File: src/rtl/mem_arbiter.sv
`default_nettype none
// ============================================================================
// Module      : mem_arbiter
// Description : Two-port round-robin arbiter/sequencer for a 1 KiB byte-
//               addressed data memory. Port 0 = fetch, port 1 = load/store.
//               Serialises word accesses into single-cycle memory strobes and
//               returns read data per port with a one-cycle ack pulse.
// Revision    : 1.0 - initial release
// ============================================================================
module mem_arbiter #(
    parameter int ADDR_W      = 10,
    parameter int DATA_W      = 32,
    parameter int ALIGN_CHECK = 1,
    parameter int FIXED_PRIO  = 0
) (
    input  logic              clk,
    input  logic              rst_n,
    input  logic              req0,
    input  logic              req1,
    input  logic              we0,
    input  logic              we1,
    input  logic [ADDR_W-1:0] addr0,
    input  logic [ADDR_W-1:0] addr1,
    input  logic [DATA_W-1:0] wdata0,
    input  logic [DATA_W-1:0] wdata1,
    output logic              ack0,
    output logic              ack1,
    output logic              err0,
    output logic              err1,
    output logic [DATA_W-1:0] rdata0,
    output logic [DATA_W-1:0] rdata1,
    output logic              busy,
    output logic              mem_write,
    output logic              mem_read,
    output logic [ADDR_W-1:0] mem_addr,
    output logic [DATA_W-1:0] mem_wrdata,
    input  logic [DATA_W-1:0] mem_rddata
);

    typedef enum logic [1:0] {
        IDLE   = 2'd0,
        ACCESS = 2'd1,
        RESP   = 2'd2
    } state_t;

    state_t              r_state;
    state_t              w_next;
    logic                r_last_grant;
    logic                r_gnt;
    logic                r_we;
    logic                w_grant;
    logic                w_gnt_port;
    logic                w_sel_we;
    logic [ADDR_W-1:0]   w_sel_addr;
    logic [DATA_W-1:0]   w_sel_wdata;
    logic                w_misalign;

    // Grant decision and command selection; only meaningful while IDLE
    always_comb begin
        w_gnt_port = req1;
        if (req0 && req1) begin
            w_gnt_port = (FIXED_PRIO != 0) ? 1'b0 : ~r_last_grant;
        end
        w_grant     = (r_state == IDLE) && (req0 || req1);
        w_sel_we    = w_gnt_port ? we1    : we0;
        w_sel_addr  = w_gnt_port ? addr1  : addr0;
        w_sel_wdata = w_gnt_port ? wdata1 : wdata0;
        w_misalign  = (ALIGN_CHECK != 0) && (w_sel_addr[1:0] != 2'b00);
    end

    // Next-state logic: misaligned grants skip the memory access entirely
    always_comb begin
        w_next = IDLE;
        case (r_state)
            IDLE:    w_next = w_grant ? (w_misalign ? RESP : ACCESS) : IDLE;
            ACCESS:  w_next = RESP;
            RESP:    w_next = IDLE;
            default: w_next = IDLE;
        endcase
    end

    // State register
    always_ff @(posedge clk or negedge rst_n) begin
        if (!rst_n) begin
            r_state <= IDLE;
        end else begin
            r_state <= w_next;
        end
    end

    // Registered outputs: memory strobes, acks, per-port read data, grant history
    always_ff @(posedge clk or negedge rst_n) begin
        if (!rst_n) begin
            r_last_grant <= 1'b1;
            r_gnt        <= 1'b0;
            r_we         <= 1'b0;
            ack0         <= 1'b0;
            ack1         <= 1'b0;
            err0         <= 1'b0;
            err1         <= 1'b0;
            rdata0       <= '0;
            rdata1       <= '0;
            busy         <= 1'b0;
            mem_write    <= 1'b0;
            mem_read     <= 1'b0;
            mem_addr     <= '0;
            mem_wrdata   <= '0;
        end else begin
            ack0       <= 1'b0;
            ack1       <= 1'b0;
            err0       <= 1'b0;
            err1       <= 1'b0;
            mem_write  <= 1'b0;
            mem_read   <= 1'b0;
            mem_addr   <= '0;
            mem_wrdata <= '0;
            busy       <= (w_next != IDLE);

            if (w_grant) begin
                r_gnt        <= w_gnt_port;
                r_we         <= w_sel_we;
                r_last_grant <= w_gnt_port;
                if (w_misalign) begin
                    // Error response goes out next cycle and clears read data
                    if (w_gnt_port) begin
                        ack1   <= 1'b1;
                        err1   <= 1'b1;
                        rdata1 <= '0;
                    end else begin
                        ack0   <= 1'b1;
                        err0   <= 1'b1;
                        rdata0 <= '0;
                    end
                end else begin
                    // The strobe registers themselves hold the latched command
                    mem_addr   <= w_sel_addr;
                    mem_write  <= w_sel_we;
                    mem_read   <= ~w_sel_we;
                    mem_wrdata <= w_sel_we ? w_sel_wdata : '0;
                end
            end

            if (r_state == ACCESS) begin
                if (r_gnt) begin
                    ack1 <= 1'b1;
                    if (!r_we) begin
                        rdata1 <= mem_rddata;
                    end
                end else begin
                    ack0 <= 1'b1;
                    if (!r_we) begin
                        rdata0 <= mem_rddata;
                    end
                end
            end
        end
    end

endmodule
`default_nettype wire

File: config.mk
export PLATFORM = asap7
export DESIGN_NAME = mem_arbiter
export DESIGN_NICKNAME = d
export VERILOG_FILES = /design/src/rtl/mem_arbiter.sv
export SDC_FILE = /design/constraint.sdc
export NUM_CORES = 1
export LEC_CHECK = 0
export BUFFER_PORTS_ARGS = -buffer_cell BUFx2_ASAP7_75t_R
export CAP_MARGIN = 20
export CORE_ASPECT_RATIO = 1.25
export CORE_MARGIN = 1.2
export CORE_UTILIZATION = 35
export CORNER = BC
export CTS_CLUSTER_DIAMETER = 8
export DETAILED_ROUTE_END_ITERATION = 16
export REMOVE_ABC_BUFFERS = 1
export SLEW_MARGIN = 15
export SYNTH_ARGS = -nofsm -noshare
export SYNTH_HDL_FRONTEND = slang
export SYNTH_SLANG_ARGS = --single-unit
File: constraint.sdc
# times in ps, capacitances in fF
create_clock -name clk -period 170 [get_ports clk]
set_input_delay 25.5 -clock clk [delete_from_list [all_inputs] [get_ports clk]]
set_output_delay 25.5 -clock clk [all_outputs]
set_load 2 [all_outputs]
# Word-level counts from Yosys, hierarchy flattened
# Index checks and enable logic that the tools add are counted.
[totals] out_inout_bits=113 reg_bits=118 inputBits=122 wordCells=62
[op_classes] mux=38 reduce_logical=6 eq_ne=1 bitwise_logic=2
[ops] cell="32-bit 2-to-1 mux" n=16
[ops] cell="10-bit 2-to-1 mux" n=3
[ops] cell="1-bit 2-to-1 mux" n=16
[ops] cell="2-bit 2-to-1 mux" n=2
[ops] cell="2-bit one-hot mux with 2 select lines" n=1
[ops] cell="2-bit nonzero test" n=2
[ops] cell="2-bit by 1-bit equality test with 1-bit output (second input constant)" n=1
[ops] cell="1-bit logical AND" n=2
[ops] cell="2-bit zero test" n=1
[ops] cell="1-bit NOT" n=2
[ops] cell="1-bit logical OR" n=1

# Depth between registers and ports, before layout
# Gate-level depths: netlist (run 1).
[logic_depth] depth_word=9 depth_mapped=6 ltp_nobuf=4

# Least setup slack after synthesis (run 1)
# No wires, ideal clock.
[synth_path] kind="reg-to-reg" start="register r_state[1]" end="register mem_wrdata[10]" n_path_buf=2 stages_incl_launch_ff=7 arrival_ps=179.7 synth_period_minus_slack_ps=184.9 setup_slack_ps=-14.9 setup_time_ps=5.2 required_time_ps=164.8 path_cell_list="DFFASRHQNx1 > OA211x2 > OA211x2 > AO32x1 > BUFx6f > BUFx6f > OA21x2"
[synth_between] elab_chain_len=3
[synth_rtl] item="start, declared" line="46" source="state_t r_state;"
[synth_rtl] item="start signal, assigned" line="87" source="r_state <= w_next;"
[synth_rtl] item="2-bit zero test" line="64" source="w_grant = (r_state == IDLE) && (req0 || req1);"
[synth_rtl] item="1-bit logical AND" line="64"
[synth_rtl] item="32-bit 2-to-1 mux" line="119" source="if (w_grant) begin"
[synth_rtl] item="end signal, assigned" line="139" source="mem_wrdata <= w_sel_we ? w_sel_wdata : '0;"
[synth_rtl] item="end, declared" line="36" source="output logic [DATA_W-1:0] mem_wrdata,"
# Every way passes these cells.
# A chain may end at the register's enable or synchronous reset.

# Worst setup path in the final report (run 1)
[layout_path] start="register r_state[1]" end="register mem_wrdata[7]"
# The elaborated chain is that of the path after synthesis.

==> impl_metrics.csv, run 1 <==
group,metric,value,unit
run_status,run_status,"finished with violations",
run_status,violated_checks,"negative setup slack",
yosys,synth.yosys.warnings,1,
route,drt_pass1_iterations,3,
yosys,synth.top_cell.area_share,54.3,%
timing,max_freq,5410,MHz
layout,fin_area,136,sq um
yosys,synthXorXnorAreaFrac,0,%
power,power_density,31100,nW/um^2
yosys,netlist_instances,558,
placed_design,place.gp.congestion,0.529,
timing,setup_viol_count_final,91,
route,routed_via_density,5.64,
floorplan,die_w,16.0,um
layout,areaGrowthSynthToFinish,67.5,%
timing,grt_setup_unrepaired,"yes",
route,drcViolationCount,0,
global_routing,wire_length_of_the_first_global_routing_pass,3.62,mm
critical_path,worst_setup_path_end_kind,"register",
power,highest_ir_drop_seen_on_vdd,11100,uV
layout,drive_gt1_share,61.0,%
global_routing,global_route.usage.total,9.04,%
critical_path,critical_path.n_buffers_inverters,1,
hold_path,hold_end,"mem_wrdata[10]",
critical_path,timing.critical_path.arrival,242,ps
timing,relSlewSlack,80.7,%
hold_path,worst_hold_startpoint,"wdata1[10]",
clock_network,cts_num_sinks,116,
timing,timing.hold.ws,2.12,ps
critical_path,kind_of_cell_adding_the_most_delay_to_the_critical_path,"compound AO/OA/AOI/OAI gates",
clock_network,worst_skew_pair.late_latency,61,ps
critical_path,cp-start-kind,"register",
yosys,synth_comb_area_leader,"simple AND/OR/NAND/NOR gates",
route,wire_per_inst,1.87,um
layout,finalNetCount,1287,
critical_path,worst-r2r-setup-slack,-15,ps
job,max_cap_violations,0,
global_routing,groute.layer.m3.usage,16.7,%
placed_design,detail_placement_hpwl,1.57,mm
yosys,yosys-top-cells-area,"DFFASRHQNx1 54%, AO22x1 10%, AND2x2 7.2%",
floorplan,std_cell_rows,62,
critical_path,number_of_cell_instances_on_the_worst_register_to_register_path,5,
placed_design,number_of_placed_cells_counting_well_taps,1023,
critical_path,worst_r2r_endpoint,"mem_wrdata[7]",
hold_path,min_path_type,"primary input to register",
critical_path,critPathKind,"register to register",
yosys,post_synth_fa_ha_maj_area_fraction,0,%
global_routing,globalRoutem2Util,19.5,%
timing,final_critical_path_setup_slack,-15.0,ps
clock_network,clockBufferDepth,2,
route,drt.antenna.violating_nets,0,
critical_path,cpMaxStageDelayCell,"DFFASRHQNx1",
critical_path,cp_max_fo,9,
layout,num_antenna_cells,0,
global_routing,grt_util_m4,5.82,%
yosys,post_synth_and_or_nand_nor_area_fraction,17.8,%
clock_network,clk_pin_slew_worst_paths,12,ps
hold_path,timing.hold.worst_path_depth,4,
critical_path,critical_path.cell_chain,"OA211x2 -> OA211x2 -> AO32x2 -> BUFx10 -> OA21x2",
global_routing,grt_max_degree,43,
timing,final.setup_skew,3.07,ps
timing,maxSlewViolCount,0,
yosys,synth_compound_gate_area_share,17.4,%
critical_path,required_time_at_the_worst_slack_endpoint,227,ps
placed_design,io_buffer_count,232,
timing,worstMarginPinSlew,61.7,ps
global_routing,grt.busiest_layer,"M2",
clock_network,tritoncts_clock_tree,"done",
timing,finalHoldViolations,0,
floorplan,starting_density_of_the_core,35.7,%
clock_network,clock-root-buffer,"BUFx4",
power,p_leak,75.0,nW
global_routing,first_global_vias,6844,
yosys,ys_seq_elements,116,
global_routing,total_congestion_overflow,0,
clock_network,cts_made_buffers,17,
critical_path,timing.rr.start,"r_state[1]",
yosys,distinct_cells_synth,23,
route,wl,2.44,mm
timing,period_minus_slack,185,ps
route,num_vias,7332,
yosys,synth_area_leader_cell,"DFFASRHQNx1",
floorplan,io_pins,235,
route,dr.first_iter.drc_count,90,
yosys,postSynthAreaPerCell,0.145,sq um
yosys,syn_area,81.0,sq um
placed_design,dpl-instance-area,107,sq um
floorplan,chipHeight,19.4,um
layout,fin_cells,1301,
yosys,seq_total_area_yosys,54.3,%
clock_network,cts.htree.levels,4,
floorplan,dieArea,311,sq um
timing,final_min_period_over_clock_period,109,%
critical_path,critical-path-top-cell-by-count,"OA211x2",
critical_path,slowest_delay,45,ps
floorplan,fp.coreArea,227,sq um
==> worst max-delay path by stage <==
stage	to	start	cells past startpoint	slack [ps]
6_report	mem_wrdata[7]	r_state[1]	5	-15
5_1_grt	rdata0[10]	r_state[0]	8	-20
4_1_cts	mem_wrdata[20]	r_state[1]	5	-12
3_5_place_dp	mem_wrdata[13]	r_state[1]	5	-10
3_3_place_gp	mem_wrdata[3]	r_state[1]	5	-9
2_1_floorplan	rdata0[0]	r_state[0]	3	-106
==> cells in the mapped netlist (all sizes together) <==
library cell  number
OA21              42
AND2              67
OR4                2
AND4               2
AOI21              1
AO21               4
AO32               2
NOR2              66
OR2                1
TIEHI              1
BUF               38
OA211              5
TIELO              1
OAI21              1
NAND2              5
INV              119
AND3              16
DFFASRHQN        116
AO22              64
OR3                5
==> stage by stage <==
| stage | setup WS, ps | util [%] | TNS [ps] | power [mW] |
|---|---|---|---|---|
| 6_report | -15.0 | 59.8 | -798 | 4.22 |
| 5_1_grt | -20.4 | 59.8 | -1246 | 4.36 |
| 4_1_cts | -12.3 | 55.8 | -419 | 4.00 |
| 3_5_place_dp | -9.94 | 47.0 | -248 | 2.59 |
| 3_3_place_gp | -9.19 | 47.0 | -201 | 2.58 |
| 2_1_floorplan | -106 | - | -9333 | 2.06 |
==> layout make-up <==
cell class | count | area (sq um)
tie | 118 | 5.16
tap | 124 | 3.62
multi-input combinational | 283 | 30.5
fill | 1131 | 91.3
clock buffer | 26 | 5.07
inverter | 119 | 5.25
clock inverter | 5 | 0.408
sequential | 116 | 44.0
timing repair buffer | 510 | 41.6
==> timing repair <==
item | 4_1_cts | 5_1_grt
gates resized for setup | 24 | 116
pin swaps | 4 | 38
setup endpoints to repair | 74 | 103
cloned | 5 | 10
setup buffers | 2 | 8
hold buffers | 179 | 45
endpoints found under the hold margin | 118 | 69
==> layout by cell type (no fill, tap or decap) <==
cell type    synthesis  final
OA21x2              42     42
INVx1              119    118
BUFx8                0      4
AO21x2               0      1
AND4x2               0      2
NOR2x1              66     40
BUFx6f               3     22
OR4x1                2      2
AO21x1               4      3
DFFASRHQNx1        116    116
NOR2x2               0     26
BUFx3                2     30
TIELOx1              1      2
OR2x2                1      1
OAI21x1              1      1
NAND2x1              5      5
TIEHIx1              1    116
INVx4                0      4
AOI21x1              1      1
BUFx12               0      4
BUFx4                0      1
AND3x1              16     16
BUFx12f              1     11
BUFx2               32    445
OA211x2              5      5
AO22x2               0     30
AO32x1               2      1
AND2x2              67     67
OR3x1                5      4
AO22x1              64     34
BUFx4f               0      1
BUFx10               0     18
AO32x2               0      1
OR3x2                0      1
INVx3                0      2
==> logic make-up (layout without fill, tap and decap cells) <==
logic type      count (synthesis)  count (layout)
buf+inv                       157             660
compound gates                119             119
simple gates                  164             164
other cells                     2             118
flops                         116             116
==> power by group <==
group / internal (mW) / total, mW / switching, mW / leakage [nW]
logic: 0.907 / 1.64 / 0.730 / 58.1
clock network: 0.842 / 1.28 / 0.442 / 5.07
registers: 1.09 / 1.30 / 0.210 / 11.8
total: 2.83 / 4.22 / 1.38 / 75.0
==> state kept, by name (all words and copies together), names as in the netlist, 2 cells and up <==
register,cells
mem_wrdata,32
mem_addr,8
r_state,2
rdata1,32
rdata0,32
==> worst register-to-register path, stage by stage, from the launching register on <==
cell and delay (ps):
DFFASRHQNx1 45, OA211x2 31, OA211x2 28, AO32x2 36, BUFx10 22, OA21x2 21
==> per-layer routing <==
metal / vias to the layer above / wire length [um]
M7: - / 0
M6: 0 / 0
M5: 0 / 79
M4: 94 / 354
M3: 550 / 1130
M2: 3846 / 874
M1: 2842 / -
No activity file was read; power rests on OpenSTA's default activity.
==> run 2: changes to the inputs <==
--- a/config.mk
+++ b/config.mk
@@ -6,7 +6,6 @@
 export NUM_CORES = 1
 export LEC_CHECK = 0
 export BUFFER_PORTS_ARGS = -buffer_cell BUFx2_ASAP7_75t_R
-export CAP_MARGIN = 20
 export CORE_ASPECT_RATIO = 1.25
 export CORE_MARGIN = 1.2
 export CORE_UTILIZATION = 35
@@ -14,6 +13,7 @@
 export CTS_CLUSTER_DIAMETER = 8
 export DETAILED_ROUTE_END_ITERATION = 16
 export REMOVE_ABC_BUFFERS = 1
+export SKIP_CTS_REPAIR_TIMING = 1
 export SLEW_MARGIN = 15
 export SYNTH_ARGS = -nofsm -noshare
 export SYNTH_HDL_FRONTEND = slang
==> constraint.sdc (replaced) <==
# times in ps, capacitances in fF
create_clock -name clk -period 219 [get_ports clk]
set_input_delay 32.85 -clock clk [delete_from_list [all_inputs] [get_ports clk]]
set_output_delay 32.85 -clock clk [all_outputs]
set_load 2 [all_outputs]
==> run 2 against run 1 <==
Against the previous run:
- the run now ends clean
- non-clock buffer count fell by 108
- power decreased by 30%
- routed wire length fell by 15%
- critical path depth is 1 higher
- via count is 9.2% lower
- critical path type unchanged
- register-to-register slack improved by 21 ps
- highest routed layer unchanged
- cell count fell by 8.2%
- die area did not move
==> impl_metrics.csv, run 2 (synthesized netlist as in run 1, its figures left out) <==
group,metric,value,unit
timing,relSlewSlack,63.9,%
global_routing,grt_util_m4,6.81,%
route,m3_wirelength,866,um
global_routing,groute.layer.m3.usage,12.9,%
power,proportion_of_power_drawn_by_the_clock_network,32.0,%
layout,drive_gt1_share,51.5,%
timing,max_freq,4690,MHz
power,p_comb_share,34.8,%
critical_path,required_time_at_the_worst_slack_endpoint,274,ps
hold_path,timing.hold.worst_path_depth,4,
critical_path,worst-r2r-setup-slack,6,ps
layout,num_antenna_cells,0,
floorplan,starting_density_of_the_core,35.7,%
critical_path,timing.rr.start,"r_state[0]",
timing,setup_viol_count_final,0,
timing,grt_setup_unrepaired,"no",
placed_design,detail_placement_hpwl,1.51,mm
clock_network,clockBufferDepth,2,
floorplan,dieArea,311,sq um
floorplan,io_pins,235,
layout,register_area,44.0,sq um
critical_path,number_of_cell_instances_on_the_worst_register_to_register_path,6,
clock_network,cts_made_buffers,17,
clock_network,cts.htree.levels,4,
layout,multiInputGateArea,28.5,sq um
timing,maxSlewViolCount,0,
route,drt_pass1_iterations,4,
critical_path,critPathKind,"register to register",
global_routing,grt.busiest_layer,"M2",
layout,final_cell_mix,"385 x BUFx2, 119 x INVx1, 116 x DFFASRHQNx1, 116 x TIEHIx1, 67 x AND2x2",
layout,layout_top_registers,"mem_wrdata (32), rdata0 (32), rdata1 (32)",
floorplan,chipHeight,19.4,um
power,power_density,24400,nW/um^2
power,power_report.internal_total,1.97,mW
layout,finalNetCount,1179,
global_routing,global_route.usage.total,7.89,%
route,routed_via_density,5.57,
critical_path,cp-start-kind,"register",
route,post_route_m2_wirelength,802,um
layout,areaGrowthSynthToFinish,50.3,%
power,totalPowerFinal,2.97,mW
clock_network,cts_num_sinks,116,
critical_path,cp_max_fo,33,
global_routing,globalRoutem2Util,17.2,%
route,route.m4.wl,324,um
floorplan,fp.coreArea,227,sq um
route,drcViolationCount,0,
run_status,run_status,"complete, no violations",
hold_path,hold_end,"mem_read",
clock_network,clock-root-buffer,"BUFx4",
global_routing,grt_max_degree,49,
clock_network,worst_skew_pair.late_latency,61,ps
global_routing,first_global_vias,5679,
hold_path,worst_hold_startpoint,"addr0[1]",
critical_path,worst_r2r_endpoint,"mem_wrdata[3]",
power,highest_ir_drop_seen_on_vdd,8120,uV
timing,final_min_period_over_clock_period,97.3,%
route,num_vias,6656,
floorplan,std_cell_rows,62,
layout,final.fill_count,1235,
placed_design,place.gp.congestion,0.539,
timing,finalHoldViolations,0,
layout,final_common_cell,"BUFx2",
timing,worstMarginPinSlew,116,ps
route,drt.antenna.violating_nets,0,
route,dr.first_iter.drc_count,97,
timing,period_minus_slack,213,ps
floorplan,die_w,16.0,um
power,netSwitchingFraction,33.7,%
placed_design,io_buffer_count,232,
hold_path,min_path_type,"primary input to register",
route,wire_per_inst,1.73,um
timing,final.setup_skew,3.62,ps
power,power_switching,1.00,mW
global_routing,total_congestion_overflow,0,
global_routing,wire_length_of_the_first_global_routing_pass,3.14,mm
critical_path,worst_setup_path_end_kind,"register",
job,max_cap_violations,0,
critical_path,timing.critical_path.arrival,269,ps
power,p_leak,60.9,nW
clock_network,clk_pin_slew_worst_paths,11,ps
power,sequential_fraction_of_design_power,33.1,%
clock_network,tritoncts_clock_tree,"done",
layout,finish.utilization,53.6,%
route,wl,2.07,mm
==> run 2: changes by cell type in the layout (fill, tap and decap cells not counted), sizes merged <==
cell  previous run  this run
INV            124       128
BUF            536       425
==> run 2: per-stage QoR <==
step	worst slack, ps	hold WS [ps]	instances	cell area (sq um)	TNS [ps]
finish	5.90	1.66	1194	122	0
detailed placement	27.1	46.4	1010	105	0
floorplan	-56.6	7.06	636	82.8	-4070
global placement	30.7	46.2	1010	105	0
global route	2.78	1.17	1194	122	0
CTS	24.5	-17.4	1042	111	0
==> run 2: area by class of cell <==
type | instances | area share, %
tap | 124 | 2.97
clock inverter | 9 | 0.647
multi-input combinational | 283 | 23.4
sequential | 116 | 36.1
clock buffer | 23 | 3.69
inverter | 119 | 4.28
tie | 118 | 4.24
timing repair buffer | 402 | 24.6
==> run 2: how the worst max path moves through the flow <==
stage	start	depth (start not counted)	endpoint	slack, ps
after floorplan	r_state[0]	3	rdata0[0]	-57
after global placement	r_state[0]	5	mem_wrdata[20]	31
after detailed placement	r_state[0]	5	mem_wrdata[3]	27
after CTS	r_state[0]	5	mem_wrdata[22]	25
after global routing	r_state[0]	6	mem_wrdata[3]	3
final	r_state[0]	6	mem_wrdata[3]	6
==> run 2: per-layer routing <==
layer / vias up / part of all wire, %
M7: - / 0
M6: 0 / 0
M5: 0 / 3.7
M4: 81 / 16
M3: 459 / 42
M2: 3489 / 39
M1: 2627 / -
==> run 2: critical path, stage by stage, from the launching register on <==
cell,delay (ps)
DFFASRHQNx1,50
OA211x2,35
OA211x2,29
AO32x1,26
BUFx6f,18
OA21x2,22
BUFx2,13
==> run 2: power groups by stage <==
stage          logic [mW]  registers, mW  clock network (mW)
2_1_floorplan       0.625          0.977                   0
3_3_place_gp        0.976          0.998                   0
3_5_place_dp        0.980          0.997                   0
4_1_cts             0.984          0.985               0.965
5_1_grt              1.09          0.996               0.996
6_report             1.03          0.984               0.952
==> run 3: changes to the inputs <==
--- a/config.mk
+++ b/config.mk
@@ -5,13 +5,13 @@
 export SDC_FILE = /design/constraint.sdc
 export NUM_CORES = 1
 export LEC_CHECK = 0
-export BUFFER_PORTS_ARGS = -buffer_cell BUFx2_ASAP7_75t_R
 export CORE_ASPECT_RATIO = 1.25
-export CORE_MARGIN = 1.2
 export CORE_UTILIZATION = 35
 export CORNER = BC
 export CTS_CLUSTER_DIAMETER = 8
 export DETAILED_ROUTE_END_ITERATION = 16
+export DONT_BUFFER_PORTS = 1
+export PLACE_DENSITY = 0.48
 export REMOVE_ABC_BUFFERS = 1
 export SKIP_CTS_REPAIR_TIMING = 1
 export SLEW_MARGIN = 15
==> run 3 against run 2 <==
Against the previous run:
- the flow now finishes with violations (negative hold slack)
- cell area decreased by 13%
- highest routed layer unchanged
- combinational power decreased by 16%
- worst setup slack better by 2.9 ps
- power down 5.7%
- clock skew rose by 2.2 ps
- count of clock-buffer cells in the layout increased by 3
- critical path depth unchanged
- critical path type unchanged
- sequential share of layout area increased by 5.6 points
- flip-flop and latch count did not move
- critical endpoint is now rdata1[14]
==> impl_metrics.csv, run 3 (synthesized netlist as in run 1, its figures left out) <==
group,metric,value,unit
run_status,run_status,"finished with violations",
run_status,violated_checks,"negative hold slack",
route,wl,1.90,mm
global_routing,grt_max_degree,117,
timing,finalHoldViolations,49,
clock_network,worst_skew_pair.late_latency,63,ps
route,num_vias,5765,
clock_network,cts.htree.levels,4,
power,highest_ir_drop_seen_on_vdd,7300,uV
floorplan,chipHeight,19.0,um
placed_design,dpl-instance-area,88.0,sq um
layout,fin_area,105,sq um
placed_design,detail_placement_hpwl,1.32,mm
global_routing,wire_length_of_the_first_global_routing_pass,2.75,mm
layout,final.fill_count,1213,
timing,relSlewSlack,5.58,%
global_routing,global_route.usage.total,7.38,%
power,p_leak,49.1,nW
timing,final_critical_path_setup_slack,8.82,ps
timing,worstMarginPinSlew,302,ps
floorplan,starting_density_of_the_core,35.7,%
layout,final_common_cell,"BUFx2",
floorplan,std_cell_rows,62,
hold_path,min_path_type,"primary input to register",
clock_network,clockBufferDepth,2,
floorplan,die_w,15.6,um
clock_network,cts_num_sinks,116,
layout,drive_gt1_share,38.7,%
floorplan,fp.coreArea,227,sq um
layout,areaGrowthSynthToFinish,30.1,%
placed_design,io_buffer_count,0,
timing,period_minus_slack,210,ps
global_routing,total_congestion_overflow,0,
route,routed_via_density,5.94,
timing,setup_tns,0,ps
timing,timing.hold.ws,-15.2,ps
critical_path,cp-start-kind,"register",
layout,finalNetCount,955,
route,wire_per_inst,1.95,um
critical_path,worst_setup_path_end_kind,"register",
critical_path,critPathKind,"register to register",
route,drcViolationCount,0,
power,totalPowerFinal,2.80,mW
timing,max_freq,4760,MHz
layout,final_cell_mix,"167 x BUFx2, 119 x INVx1, 116 x DFFASRHQNx1, 116 x TIEHIx1, 67 x AND2x2",
timing,grt_setup_unrepaired,"no",
route,drt.antenna.violating_nets,0,
job,max_cap_violations,0,
floorplan,dieArea,297,sq um
placed_design,place.gp.congestion,0.553,
critical_path,cp_max_fo,34,
timing,setup_viol_count_final,0,
layout,layout_top_registers,"mem_wrdata (32), rdata0 (32), rdata1 (32)",
clock_network,cts_made_buffers,17,
layout,num_antenna_cells,0,
clock_network,clk_pin_slew_worst_paths,11,ps
timing,final_min_period_over_clock_period,96.0,%
timing,maxSlewViolCount,0,
placed_design,post_placement_setup_slack,29.3,ps
clock_network,clock-root-buffer,"BUFx4",
timing,final.setup_skew,5.84,ps
critical_path,required_time_at_the_worst_slack_endpoint,274,ps
route,dr.first_iter.drc_count,131,
power,power_density,26600,nW/um^2
route,drt_pass1_iterations,4,
floorplan,io_pins,235,
clock_network,tritoncts_clock_tree,"done",
global_routing,first_global_vias,5009,
critical_path,timing.critical_path.arrival,265,ps
## run 3: cell count changes in the layout (fill, tap and decap cells not counted)
cell / change
INVx4: -1
BUFx3: -4
INVx3: +1
INVx5: -3
BUFx12: +1
BUFx2: -218
## run 3: path summary, 6_finish.rpt
check                           start  slack [ps]  cells after the start             end
max in group asynchronous       rst_n          85                      2    r_last_grant
hold / removal             wdata1[28]         -15                      2  mem_wrdata[28]
setup reg to reg           r_state[0]           9                      6      rdata1[14]
hold reg to reg                 r_gnt          46                      2            ack1
min in group asynchronous       rst_n         -11                      2       rdata0[3]
setup / recovery           r_state[0]           9                      6      rdata1[14]
## run 3: cell type report
class                      instances  area [sq um]  area share (%)
clock buffer                      26          4.77            4.53
clock inverter                     6         0.467           0.443
inverter                         119          5.21            4.94
multi-input combinational        283          28.5            27.1
sequential                       116          44.0            41.7
tap                              124          3.62            3.43
tie                              118          5.16            4.90
timing repair buffer             178          13.6            12.9
## run 3: through the flow
step           cells  util (%)
2_1_floorplan    636         -
3_3_place_gp     774      38.8
3_5_place_dp     774      38.8
4_1_cts          806      41.1
5_1_grt          970      46.4
6_report         970      46.4
## run 3: worst max-delay path, stage by stage, from the launching register on
cell and delay, ps:
DFFASRHQNx1 49, AND2x2 20, OAI21x1 19, OR3x1 25, BUFx3 25, AO22x1 32
BUFx2 14
## run 3: power breakdown
part           internal, mW  total [mW]  switching [mW]
logic                 0.409       0.869           0.460
registers             0.844       0.985           0.141
clock network         0.610       0.948           0.338
## run 3: routing by layer
layer	up-vias	global-route usage [%]	routed length, um
M7	-	0	0
M6	0	0	0
M5	0	3.09	97
M4	101	7.11	292
M3	387	12.7	827
M2	3098	14.2	680
M1	2179	-	-
